$ cat src/rtl/timer_pkg.sv
// Shared types and constants for the timer controller slice.
// State encoding plus counter-mux and terminal-compare selects.
package timer_pkg;

  typedef enum logic [2:0] {
    CLR,
    IDLE,
    LOAD,
    PRESET,
    RUN,
    PAUSE,
    DONE,
    RELOAD
  } state_e;

  localparam logic [1:0] SEL_LOAD_INIT = 2'd0;
  localparam logic [1:0] SEL_UP        = 2'd1;
  localparam logic [1:0] SEL_DOWN      = 2'd2;
  localparam logic [1:0] SEL_CLEAR     = 2'd3;

  localparam logic TC_EQ_INIT = 1'b0;
  localparam logic TC_ZERO    = 1'b1;

  function automatic logic [1:0] run_sel(
    input logic down
  );
    return down ? SEL_DOWN : SEL_UP;
  endfunction

  function automatic logic [1:0] preset_sel(
    input logic down
  );
    return down ? SEL_LOAD_INIT : SEL_CLEAR;
  endfunction

endpackage

$ cat src/rtl/timer_controller_if.sv
// Controller <-> datapath bus: command strobes out, terminal flag in.
// master = controller, slave = datapath.
interface timer_controller_if;

  logic       init_ld_en;
  logic       count_en;
  logic [1:0] ctrSelect;
  logic       tcSelect;
  logic       anReset;
  logic       tcLimitReached;

  modport master (
    output init_ld_en,
    output count_en,
    output ctrSelect,
    output tcSelect,
    output anReset,
    input  tcLimitReached
  );

  modport slave (
    input  init_ld_en,
    input  count_en,
    input  ctrSelect,
    input  tcSelect,
    input  anReset,
    output tcLimitReached
  );

endinterface

$ cat src/rtl/btn_sync_edge.sv
// Raw button -> SYNC_STAGES synchronizer -> registered rising-edge pulse.
// Ports: clk, reset (sync, active high), btn_i raw, pulse_o one cycle.
module btn_sync_edge #(
  parameter int SYNC_STAGES = 2
) (
  input  logic clk,
  input  logic reset,
  input  logic btn_i,
  output logic pulse_o
);

  logic [SYNC_STAGES-1:0] sync_q;
  logic [SYNC_STAGES-1:0] sync_d;
  logic                   prev_q;
  logic                   prev_d;
  logic                   pulse_q;
  logic                   pulse_d;
  logic                   sync_out;

  assign sync_out = sync_q[SYNC_STAGES-1];

  always_comb begin
    sync_d  = {sync_q[SYNC_STAGES-2:0], btn_i};
    prev_d  = sync_out;
    pulse_d = sync_out & ~prev_q;
  end

  always_ff @(posedge clk) begin
    if (reset) begin
      sync_q  <= '0;
      prev_q  <= 1'b0;
      pulse_q <= 1'b0;
    end else begin
      sync_q  <= sync_d;
      prev_q  <= prev_d;
      pulse_q <= pulse_d;
    end
  end

  assign pulse_o = pulse_q;

endmodule

$ cat src/rtl/timer_controller.sv
// Timer control FSM: buttons + mode -> datapath command strobes.
// Ports: clk, reset (sync high), tick, load/start/stop_btn, mode,
//   dp (datapath bus, master), running, done, wrap_pulse.
// Build option: TIMER_AUTO_RELOAD_EN makes RUN wrap via RELOAD.
module timer_controller
  import timer_pkg::*;
#(
  parameter int SYNC_STAGES = 2
) (
  input  logic clk,
  input  logic reset,
  input  logic tick,
  input  logic load_btn,
  input  logic start_btn,
  input  logic stop_btn,
  input  logic mode,
  timer_controller_if.master dp,
  output logic running,
  output logic done,
  output logic wrap_pulse
);

`ifdef TIMER_AUTO_RELOAD_EN
  localparam bit AutoReload = 1'b1;
`else
  localparam bit AutoReload = 1'b0;
`endif

  state_e     state_q;
  state_e     state_d;
  logic       mode_q;
  logic       mode_d;
  logic       load_p;
  logic       start_p;
  logic       stop_p;
  logic       tc;
  logic       ld_c;
  logic       cen_c;
  logic [1:0] sel_c;
  logic       an_c;
  logic       run_c;
  logic       done_c;
  logic       wrap_c;

  btn_sync_edge #(.SYNC_STAGES(SYNC_STAGES)) u_load (
    .clk    (clk),
    .reset  (reset),
    .btn_i  (load_btn),
    .pulse_o(load_p)
  );

  btn_sync_edge #(.SYNC_STAGES(SYNC_STAGES)) u_start (
    .clk    (clk),
    .reset  (reset),
    .btn_i  (start_btn),
    .pulse_o(start_p)
  );

  btn_sync_edge #(.SYNC_STAGES(SYNC_STAGES)) u_stop (
    .clk    (clk),
    .reset  (reset),
    .btn_i  (stop_btn),
    .pulse_o(stop_p)
  );

  assign tc = dp.tcLimitReached;

  always_ff @(posedge clk) begin
    if (reset) begin
      state_q <= CLR;
      mode_q  <= 1'b0;
    end else begin
      state_q <= state_d;
      mode_q  <= mode_d;
    end
  end

  // Button priority where pulses coincide: stop > load > start.
  always_comb begin
    state_d = state_q;
    mode_d  = mode_q;
    unique case (state_q)
      CLR:    state_d = IDLE;
      IDLE: begin
        if (load_p)       state_d = LOAD;
        else if (start_p) state_d = tc ? DONE : RUN;
      end
      LOAD: begin
        mode_d  = mode;
        state_d = PRESET;
      end
      PRESET: state_d = IDLE;
      RUN: begin
        if (tc)          state_d = AutoReload ? RELOAD : DONE;
        else if (stop_p) state_d = PAUSE;
      end
      PAUSE: begin
        if (stop_p)       state_d = PRESET;
        else if (load_p)  state_d = LOAD;
        else if (start_p) state_d = RUN;
      end
      DONE: begin
        if (load_p) state_d = LOAD;
      end
      RELOAD: state_d = RUN;
    endcase
  end

  // Mux select parks at CLEAR whenever the counter is not enabled.
  always_comb begin
    ld_c   = 1'b0;
    cen_c  = 1'b0;
    sel_c  = SEL_CLEAR;
    an_c   = 1'b0;
    run_c  = 1'b0;
    done_c = 1'b0;
    wrap_c = 1'b0;
    unique case (state_q)
      CLR: begin
        cen_c = 1'b1;
        an_c  = 1'b1;
      end
      IDLE:  ;
      LOAD:  ld_c = 1'b1;
      PRESET: begin
        cen_c = 1'b1;
        sel_c = preset_sel(mode_q);
      end
      RUN: begin
        run_c = 1'b1;
        // Suppress the tick that lands on the terminal value.
        cen_c = tick & ~tc;
        if (cen_c) sel_c = run_sel(mode_q);
      end
      PAUSE: ;
      DONE:  done_c = 1'b1;
      RELOAD: begin
        cen_c  = 1'b1;
        sel_c  = preset_sel(mode_q);
        wrap_c = AutoReload;
      end
    endcase
  end

  assign dp.init_ld_en = ld_c;
  assign dp.count_en   = cen_c;
  assign dp.ctrSelect  = sel_c;
  assign dp.tcSelect   = mode_q ? TC_ZERO : TC_EQ_INIT;
  assign dp.anReset    = an_c;
  assign running       = run_c;
  assign done          = done_c;
  assign wrap_pulse    = wrap_c;

endmodule

$ cat src/flat_wrapper.sv
// flat-port wrapper written by rule: the top's interface ports become plain ports
module timer_controller_flat import timer_pkg::*;
#(
  parameter int SYNC_STAGES = 2
)
  (clk, reset, tick, load_btn, start_btn, stop_btn, mode, running, done, wrap_pulse, dp_init_ld_en, dp_count_en, dp_ctrSelect, dp_tcSelect, dp_anReset, dp_tcLimitReached);
  timer_controller_if dp_i ();
  input  logic clk;
  input  logic reset;
  input  logic tick;
  input  logic load_btn;
  input  logic start_btn;
  input  logic stop_btn;
  input  logic mode;
  output logic running;
  output logic done;
  output logic wrap_pulse;
  output wire logic [$bits(dp_i.init_ld_en)-1:0] dp_init_ld_en;
  output wire logic [$bits(dp_i.count_en)-1:0] dp_count_en;
  output wire logic [$bits(dp_i.ctrSelect)-1:0] dp_ctrSelect;
  output wire logic [$bits(dp_i.tcSelect)-1:0] dp_tcSelect;
  output wire logic [$bits(dp_i.anReset)-1:0] dp_anReset;
  input wire logic [$bits(dp_i.tcLimitReached)-1:0] dp_tcLimitReached;
  assign dp_init_ld_en = dp_i.init_ld_en;
  assign dp_count_en = dp_i.count_en;
  assign dp_ctrSelect = dp_i.ctrSelect;
  assign dp_tcSelect = dp_i.tcSelect;
  assign dp_anReset = dp_i.anReset;
  assign dp_i.tcLimitReached = dp_tcLimitReached;
  timer_controller #(.SYNC_STAGES(SYNC_STAGES)) u_core (.clk(clk), .reset(reset), .tick(tick), .load_btn(load_btn), .start_btn(start_btn), .stop_btn(stop_btn), .mode(mode), .dp(dp_i), .running(running), .done(done), .wrap_pulse(wrap_pulse));
endmodule
$ cat config.mk
export PLATFORM = asap7
export DESIGN_NAME = timer_controller_flat
export DESIGN_NICKNAME = d
export VERILOG_FILES = /design/src/rtl/timer_pkg.sv /design/src/rtl/timer_controller_if.sv /design/src/rtl/btn_sync_edge.sv /design/src/rtl/timer_controller.sv /design/src/flat_wrapper.sv
export SDC_FILE = /design/constraint.sdc
export NUM_CORES = 1
export LEC_CHECK = 0
export BUFFER_PORTS_ARGS = -buffer_cell BUFx2_ASAP7_75t_R
export CAP_MARGIN = 5
export CORE_MARGIN = 1.5
export CORE_UTILIZATION = 45
export CORNER = TC
export CTS_CLUSTER_SIZE = 12
export DETAILED_ROUTE_END_ITERATION = 16
export HOLD_SLACK_MARGIN = 5.0
export PLACE_DENSITY = 0.65
export RECOVER_POWER = 100
export REMOVE_ABC_BUFFERS = 1
export SYNTH_ARGS = -nofsm -noshare
export SYNTH_HDL_FRONTEND = slang
export SYNTH_HIERARCHICAL = 1
export SYNTH_MINIMUM_KEEP_SIZE = 0
export SYNTH_SLANG_ARGS = --single-unit
export TNS_END_PERCENT = 100
$ cat constraint.sdc
# times in ps, capacitances in fF
create_clock -name clk -period 480 [get_ports clk]
set_input_delay 72 -clock clk [delete_from_list [all_inputs] [get_ports clk]]
set_output_delay 72 -clock clk [all_outputs]
set_load 2 [all_outputs]
==> results of run 1 <==
[per-stage QoR]
stage	instances	utilization (%)	hold slack, ps	cell area, um^2	total power (W)
after CTS	131	57.1	44.4	12.7	0.0000780
final	131	57.1	45.4	12.7	0.0000771
after detailed placement	128	56.1	49.6	12.5	0.0000614
after global placement	128	56.1	49.3	12.5	0.0000614
after global routing	131	57.1	42.8	12.7	0.0000799
after floorplan	79	-	47.7	10.4	0.0000571
[area by class of cell]
cell class              count  area, um^2
well taps                  34       0.991
repair buffers             15        1.09
fillers                   122        9.58
multi-input cells          49        5.04
inverters                  13       0.671
flip-flops and latches     16        4.67
clock buffers               3       0.219
tie cells                   1      0.0437
[kinds of logic (layout without fill, tap and decap cells)]
family | count (synthesis) | after routing | synth area share (%)
compound gates | 17 | 17 | 16.6
buf+inv | 16 | 31 | 9.59
flops | 16 | 16 | 43.2
other cells | 1 | 1 | 0.405
simple gates | 32 | 32 | 30.1
[per-layer routing]
| layer | part of all wire, % | up-vias |
|---|---|---|
| M7 | 0 | - |
| M6 | 0 | 0 |
| M5 | 2.5 | 0 |
| M4 | 12 | 7 |
| M3 | 45 | 31 |
| M2 | 39 | 330 |
| M1 | - | 292 |
[power groups by stage]
stage | logic, W | registers [W] | clock network (W)
floorplan | 0.0000116 | 0.0000455 | 0
global placement | 0.0000157 | 0.0000457 | 0
detailed placement | 0.0000156 | 0.0000458 | 0
CTS | 0.0000157 | 0.0000441 | 0.0000181
global route | 0.0000164 | 0.0000443 | 0.0000192
finish | 0.0000155 | 0.0000441 | 0.0000175
[worst max-delay path, delay by kind of cell, from the launching register on]
| family | cells | cell delay (ps) |
|---|---|---|
| flops | 1 | 92 |
| simple gates | 2 | 72 |
| compound gates | 1 | 25 |
| buf+inv | 1 | 21 |
[worst max-delay path by stage]
stage | start | end | slack, ps | cells after the start
after floorplan | u_core/state_q[1] | dp_ctrSelect[1] | 227 | 3
after global placement | u_core/state_q[1] | dp_ctrSelect[1] | 205 | 4
after detailed placement | u_core/state_q[1] | dp_ctrSelect[1] | 203 | 4
after CTS | u_core/state_q[1] | dp_ctrSelect[1] | 152 | 4
after global routing | u_core/state_q[1] | dp_ctrSelect[1] | 144 | 4
final | u_core/state_q[0] | dp_ctrSelect[1] | 154 | 4
[synth_stat cells, drive strengths merged]
cell / n
AND3: 5
OR3: 6
OR2: 2
INV: 13
DFFHQN: 16
AOI21: 1
AO21: 5
TIELO: 1
OR4: 1
AND2: 7
OA211: 3
OAI22: 1
OA21: 6
NAND2: 3
NOR2: 8
BUF: 3
OAI21: 1
[sequential cells by signal, indices dropped and copies added, names as in the netlist]
| name | cells |
|---|---|
| u_core/u_load/pulse_o | 1 |
| u_core/u_stop/pulse_o | 1 |
| u_core/u_load/sync_q | 2 |
| u_core/u_load/prev_q | 1 |
| u_core/state_q | 3 |
| u_core/u_stop/prev_q | 1 |
| u_core/u_start/pulse_o | 1 |
| u_core/mode_q | 1 |
| u_core/u_start/prev_q | 1 |
| u_core/u_start/sync_q | 2 |
| u_core/u_stop/sync_q | 2 |
[layout by cell type (no fill, tap or decap), drive strengths merged]
master and n:
AOI21 1, OR4 1, TIELO 1, INV 13
OR2 2, AO21 5, AND3 5, BUF 18
OAI22 1, AND2 7, OR3 6, OAI21 1
DFFHQN 16, NOR2 8, NAND2 3, OA211 3
OA21 6
==> impl_metrics.toml, run 1 <==
[clocking]
h-tree-depth = 1
clkSinkCount = 16
cts_root_buf = "BUFx2"
numCtsBuffers = 3
cts_setup_buffers = 0
cts-resized-gates = 0
cts_buffer_depth = 2
cts_tree = "built"
cts.clk_slew.worst_paths_ps = 25
cts_hold_buf = 0
insertion_delay_ps = 42

[sta]
setup_viol = 0
skew_ps = 2.58
fin_crit_sh_pct = 67.9
setup_ws_ps = 154
layout_min_cycle_time_ps = 326
final_hold_viol_count = 0
clock.fmax_mhz = 3070
worst_pin_slew_ps = 91.7
rsz0062_at_grt = "no"
maxSlewHeadroom_pct = 71.4
fin_setup_tns_ps = 0
maxSlewViolCount = 0

[global_route]
grtUsagem2_pct = 6.90
grt_first_pass_wirelength_um = 272
groute.usage.overall_pct = 3.52
grt_use_m3_pct = 6.77
grt_pass1_vias = 669
m4_usage_pct = 2.12
grt_max_degree = 12
grt_overflow = 0
top_usage_layer = "M2"

[synthesis]
ys_ff_latch = 16
syn_inst = 82
synth_area_um2 = 10.8
synth.yosys.warnings = 36
synthDominantCellAreaShare_pct = 43.2
synth_seq_area_share_pct = 43.2
synth_area_per_cell_um2 = 0.132
ys_top_cells_by_area = "DFFHQNx1 (43%), OA21x2 (5.7%), OR3x1 (4.9%), INVx1 (4.5%), AND2x4 (4.1%)"
yosysUniqueCellTypes = 25
synth_top_cell_by_area = "DFFHQNx1"

[floorplanning]
die_area_um2 = 62.3
io_pins = 17
start_util_pct = 48.4
core_region_area_um2 = 22.3
die_y_um = 7.90
die_w_um = 7.90
rows = 17

[power_and_ir_drop]
switching_share_pct = 27.3
p_seq_share_pct = 57.2
p_per_area_nw_per_um2 = 6060
switching_power_w = 0.0000211
power.internal_w = 0.0000560
cellLeakagePower_nw = 11.3
combinationalPowerShare_pct = 20.1
ir_drop_mv = 1.42
p_clk_share_pct = 22.6

[drt]
drt_iter0_drc = 36
final_antenna_net_count = 0
drtPass1Iterations = 2
drt-m2-wl_um = 62
drc = 0
dr_wl_m4_um = 19
vias = 660
wl_per_cell_um = 1.21
drt-vias-per-instance = 5.04
wirelength_um = 158
dr_wl_m3_um = 71

[placement]
io_buffer_count = 15
post-place-ws_ps = 203
gp_congestion = 0.488
dp_hpwl_um = 128

[setup_path]
worstRegToRegCells = 4
criticalPathCategory = "flop to output pin"
critPathMaxStageDelay_ps = 93
cp_max_fo = 11
r2r_setup_slack_ps = 258
cp.arrival_ps = 254
path_cells = "NAND2x2, OR4x2, OA21x2, BUFx2"
start_kind = "flop"
r2r-end = "u_core/mode_q"
cp.required_ps = 408
critPathCaptureType = "output pin"
r2r_start = "u_core/state_q[0]"
cpMaxStageDelayCell = "DFFHQNx1"

[worst_hold_path]
min_to = "u_core/u_stop/sync_q[0]"
hp-class = "input pin to flop"
hold_path_depth = 2
hold_start = "stop_btn"

[finish]
area_delta_synth_final_pct = 18.0
diodes = 0
nets = 107
drive_above_1_share_pct = 46.4

[job]
cap_violations = 0

[status]
status = "complete, no violations"
(Power assumes the default switching activity.)
==> run 2: changes to the inputs <==
Clock period 480 ps to 320 ps, I/O delays scaled along.
==> run 2 against run 1 <==
Clock skew up 0.16 ps; cell area unchanged; combinational power up 51%; power up 50%; core utilization unchanged; sequential cell count unchanged; critical path type unchanged; critical endpoint unchanged; largest cell class unchanged.
==> impl_metrics.toml, run 2 (same netlist as run 1, synthesis figures left out) <==
[status]
status = "complete, no violations"

[setup_path]
criticalPathCategory = "flop to output pin"
critPathMaxStageDelay_ps = 93
r2r_start = "u_core/state_q[0]"
crit_start = "u_core/state_q[0]"
r2r_setup_slack_ps = 98
critPathCaptureType = "output pin"
critPathBufInv = 1
cp.arrival_ps = 254
path_cells = "NAND2x2, OR4x2, OA21x2, BUFx2"
start_kind = "flop"
cp_max_fo = 11
cpLargestDelayFamily = "flip-flops"
cp.required_ps = 272
cpMaxStageDelayCell = "DFFHQNx1"

[drt]
drc = 0
drt_iter0_drc = 16
wirelength_um = 163
wl_per_cell_um = 1.24
final_antenna_net_count = 0
vias = 668
drt-vias-per-instance = 5.10
drtPass1Iterations = 2

[power_and_ir_drop]
switching_share_pct = 27.5
switching_power_w = 0.0000319
ir_drop_mv = 2.23
combinationalPowerShare_pct = 20.2
p_seq_share_pct = 57.1
p_clk_share_pct = 22.7
p_per_area_nw_per_um2 = 9100
power.internal_w = 0.0000840
cellLeakagePower_nw = 11.3

[worst_hold_path]
hp-class = "input pin to flop"
hold_start = "stop_btn"

[global_route]
grt_max_degree = 12
grt_first_pass_wirelength_um = 271
grt_overflow = 0
grt_pass1_vias = 681
groute.usage.overall_pct = 3.48

[finish]
regMostFlops = "u_core/state_q"
regArea_um2 = 4.67
postLayoutCellArea_um2 = 12.7
multi_input_area_um2 = 5.04
nFillCells = 132
area_delta_synth_final_pct = 18.0
diodes = 0
final_common_cell = "BUFx2"
largest_reg_flops = 3
mostFrequentLayoutCells = "BUFx2 (18), DFFHQNx1 (16), INVx1 (11)"
nets = 107
drive_above_1_share_pct = 46.4

[floorplanning]
start_util_pct = 48.4
die_area_um2 = 62.3
die_y_um = 7.90
die_w_um = 7.90
io_pins = 17
rows = 17
core_region_area_um2 = 22.3

[placement]
post-place-ws_ps = 67.3
dp_hpwl_um = 130
gp_congestion = 0.488
place_area_um2 = 12.5
io_buffer_count = 15

[clocking]
cts_root_buf = "BUFx2"
clkSinkCount = 16
insertion_delay_ps = 42
cts_tree = "built"
h-tree-depth = 1
cts-resized-gates = 0
cts_hold_buf = 0
numCtsBuffers = 3
cts_buffer_depth = 2
cts_setup_buffers = 0
cts.clk_slew.worst_paths_ps = 26

[sta]
maxSlewViolCount = 0
setup_viol = 0
worst_pin_slew_ps = 91.6
layout_min_cycle_time_ps = 302
skew_ps = 2.74
maxSlewHeadroom_pct = 71.4
rsz0062_at_grt = "no"
final_hold_viol_count = 0
fin_crit_sh_pct = 94.4
clock.fmax_mhz = 3310
fin_setup_tns_ps = 0
setup_ws_ps = 18.0

[job]
cap_violations = 0
[run 2: cell counts in the layout (fill, tap and decap cells not counted)]
Identical to the previous run, type by type.
[run 2: worst paths after layout]
check / cells after the start / to
setup / recovery: 4 / dp_ctrSelect[1]
hold / removal: 2 / u_core/u_stop/sync_q[0]
hold reg to reg: 1 / u_core/u_stop/sync_q[1]
setup reg to reg: 4 / u_core/mode_q
[run 2: power by group through the flow]
stage          Clock [W]  Combinational [W]  Sequential, W
3_3_place_gp           0          0.0000235      0.0000686
3_5_place_dp           0          0.0000235      0.0000687
2_1_floorplan          0          0.0000174      0.0000683
6_report       0.0000263          0.0000234      0.0000662
5_1_grt        0.0000289          0.0000247      0.0000664
4_1_cts        0.0000272          0.0000235      0.0000662
[run 2: stage by stage]
step / hold slack, ps / util (%) / total power [W] / std cells
final: 21.4 / 57.1 / 0.000116 / 131
after global routing: 18.7 / 57.1 / 0.000120 / 131
after detailed placement: 49.8 / 56.1 / 0.0000921 / 128
after CTS: 20.4 / 57.1 / 0.000117 / 131
after floorplan: 43.5 / - / 0.0000856 / 79
after global placement: 49.3 / 56.1 / 0.0000921 / 128
[run 2: final cells by class]
type	instances	area share (%)
clock buffers	3	1.72
flip-flops and latches	16	36.7
well taps	34	7.79
repair buffers	15	8.59
multi-input cells	49	39.6
tie cells	1	0.344
inverters	13	5.27
[run 2: layer usage]
layer / routed length, um / vias to the layer above / share of wire, % / global-route usage, %
M1: - / 292 / - / -
M2: 62 / 333 / 38 / 6.72
M3: 74 / 35 / 45 / 6.77
M4: 20 / 8 / 12 / 2.12
M5: 5 / 0 / 3.1 / 1.53
M6: 0 / 0 / 0 / 0
M7: 0 / - / 0 / 0
[run 2: worst reg2reg max path, stage delays in order, from the launching register on]
cell and delay [ps]:
DFFHQNx1 93, INVx1 34, OR3x1 43, NAND2x1 13, OA211x2 28
==> run 3: changes to the inputs <==
Settings changed: CORE_ASPECT_RATIO from default to 0.75.
==> run 3 against run 2 <==
Cell area increased by 0.57%; clock skew increased by 0.49 ps; clock power increased by 25%; die area increased by 0.51%; sequential share of layout area decreased by 0.21 points; largest cell class unchanged; highest routed layer unchanged.
==> impl_metrics.toml, run 3 (same netlist as run 1, synthesis figures left out) <==
[finish]
regMostFlops = "u_core/state_q"
drive_above_1_share_pct = 47.5
largest_reg_flops = 3
diodes = 0
multi_input_area_um2 = 5.04
final_common_cell = "BUFx2"
nFillCells = 126
final_core_util_pct = 56.3
mostFrequentLayoutCells = "BUFx2 (19), DFFHQNx1 (16), INVx1 (11)"
regArea_um2 = 4.67
area_delta_synth_final_pct = 18.7
nets = 108
fin_cells = 129

[global_route]
grt_overflow = 0
m4_usage_pct = 2.23
top_usage_layer = "M2"
grt_max_degree = 12
groute.usage.overall_pct = 3.33
grt_pass1_vias = 641
grtUsagem2_pct = 6.71
grt_use_m3_pct = 5.68
grt_first_pass_wirelength_um = 268

[drt]
final_antenna_net_count = 0
wirelength_um = 161
drt_iter0_drc = 1
drt-vias-per-instance = 5.43
vias = 701
drtPass1Iterations = 2
wl_per_cell_um = 1.25
drc = 0

[clocking]
cts-resized-gates = 0
clkSinkCount = 16
cts.clk_slew.worst_paths_ps = 27
cts_setup_buffers = 0
cts_buffer_depth = 2
cts_tree = "built"
cts_root_buf = "BUFx2"
insertion_delay_ps = 43
h-tree-depth = 1
cts_hold_buf = 0
numCtsBuffers = 3

[power_and_ir_drop]
cellLeakagePower_nw = 11.5
ir_drop_mv = 3.65
p_clk_share_pct = 26.7
combinationalPowerShare_pct = 20.0
switching_share_pct = 26.9
p_per_area_nw_per_um2 = 9590
p_seq_share_pct = 53.3
switching_power_w = 0.0000330
finalPower_w = 0.000123
power.internal_w = 0.0000898

[sta]
maxSlewHeadroom_pct = 70.5
fin_setup_tns_ps = 0
layout_min_cycle_time_ps = 304
setup_viol = 0
clock.fmax_mhz = 3290
skew_ps = 3.23
rsz0062_at_grt = "no"
worst_pin_slew_ps = 94.3
final_hold_viol_count = 0
fin_crit_sh_pct = 95.0
maxSlewViolCount = 0

[setup_path]
path_cells = "NAND2x2, OR4x2, OA21x2, BUFx2"
critPathMaxStageDelay_ps = 94
criticalPathCategory = "flop to output pin"
start_kind = "flop"
cp.required_ps = 272
cpMaxStageDelayCell = "DFFHQNx1"
cp_max_fo = 11
critPathCaptureType = "output pin"
cp.arrival_ps = 256

[placement]
place_inst = 125
dp_hpwl_um = 133
io_buffer_count = 15
gp_congestion = 0.467

[floorplanning]
io_pins = 17
die_area_um2 = 62.7
start_util_pct = 47.4
die_w_um = 8.65
core_region_area_um2 = 22.7
rows = 15
die_y_um = 7.24

[job]
cap_violations = 0

[worst_hold_path]
hp-class = "input pin to flop"

[status]
status = "complete, no violations"
==> run 3: changes by cell type in the layout (fill, tap and decap cells not counted), sizes merged <==
cell	previous run	this run
BUF	18	20
==> run 3: layout make-up <==
cell class,count,area share (%)
clock buffer,4,2.62
timing repair buffer,16,9.11
multi-input combinational,49,39.4
sequential,16,36.4
tie,1,0.342
tap,30,6.83
inverter,13,5.24
==> run 3: stage by stage <==
step | hold slack [ps] | worst slack [ps] | cell area [um^2]
after global placement | 49.0 | 70.8 | 12.5
after global routing | 16.3 | 7.07 | 12.8
final | 19.7 | 16.1 | 12.8
after detailed placement | 49.6 | 67.9 | 12.5
after CTS | 18.2 | 14.7 | 12.8
after floorplan | 43.5 | 91.2 | 10.4
==> run 3: path summary, 6_finish.rpt <==
path,startpoint,endpoint,slack (ps),cells past startpoint
max,u_core/state_q[0],dp_ctrSelect[1],16,4
min,start_btn,u_core/u_start/sync_q[0],20,2
max reg2reg,u_core/state_q[0],u_core/mode_q,93,4
min reg2reg,u_core/u_start/sync_q[0],u_core/u_start/sync_q[1],47,1
==> run 3: per-layer routing <==
metal	wire length [um]	share of wire, %	up-vias
M3	72	45	38
M1	-	-	295
M2	64	40	355
M5	9	5.6	0
M4	16	9.9	13
M6	0	0	0
M7	0	0	-
==> run 3: power by group through the flow <==
stage | Combinational, W | Sequential, W | Clock, W
floorplan | 0.0000174 | 0.0000683 | 0
global placement | 0.0000246 | 0.0000679 | 0
detailed placement | 0.0000246 | 0.0000679 | 0
CTS | 0.0000247 | 0.0000655 | 0.0000339
global route | 0.0000257 | 0.0000657 | 0.0000353
finish | 0.0000245 | 0.0000655 | 0.0000328
==> run 3: critical path, delay by kind of cell (launching register included) <==
family / cells / cell delay [ps]
simple gates: 2 / 72
flops: 1 / 94
buf+inv: 1 / 21
compound gates: 1 / 25
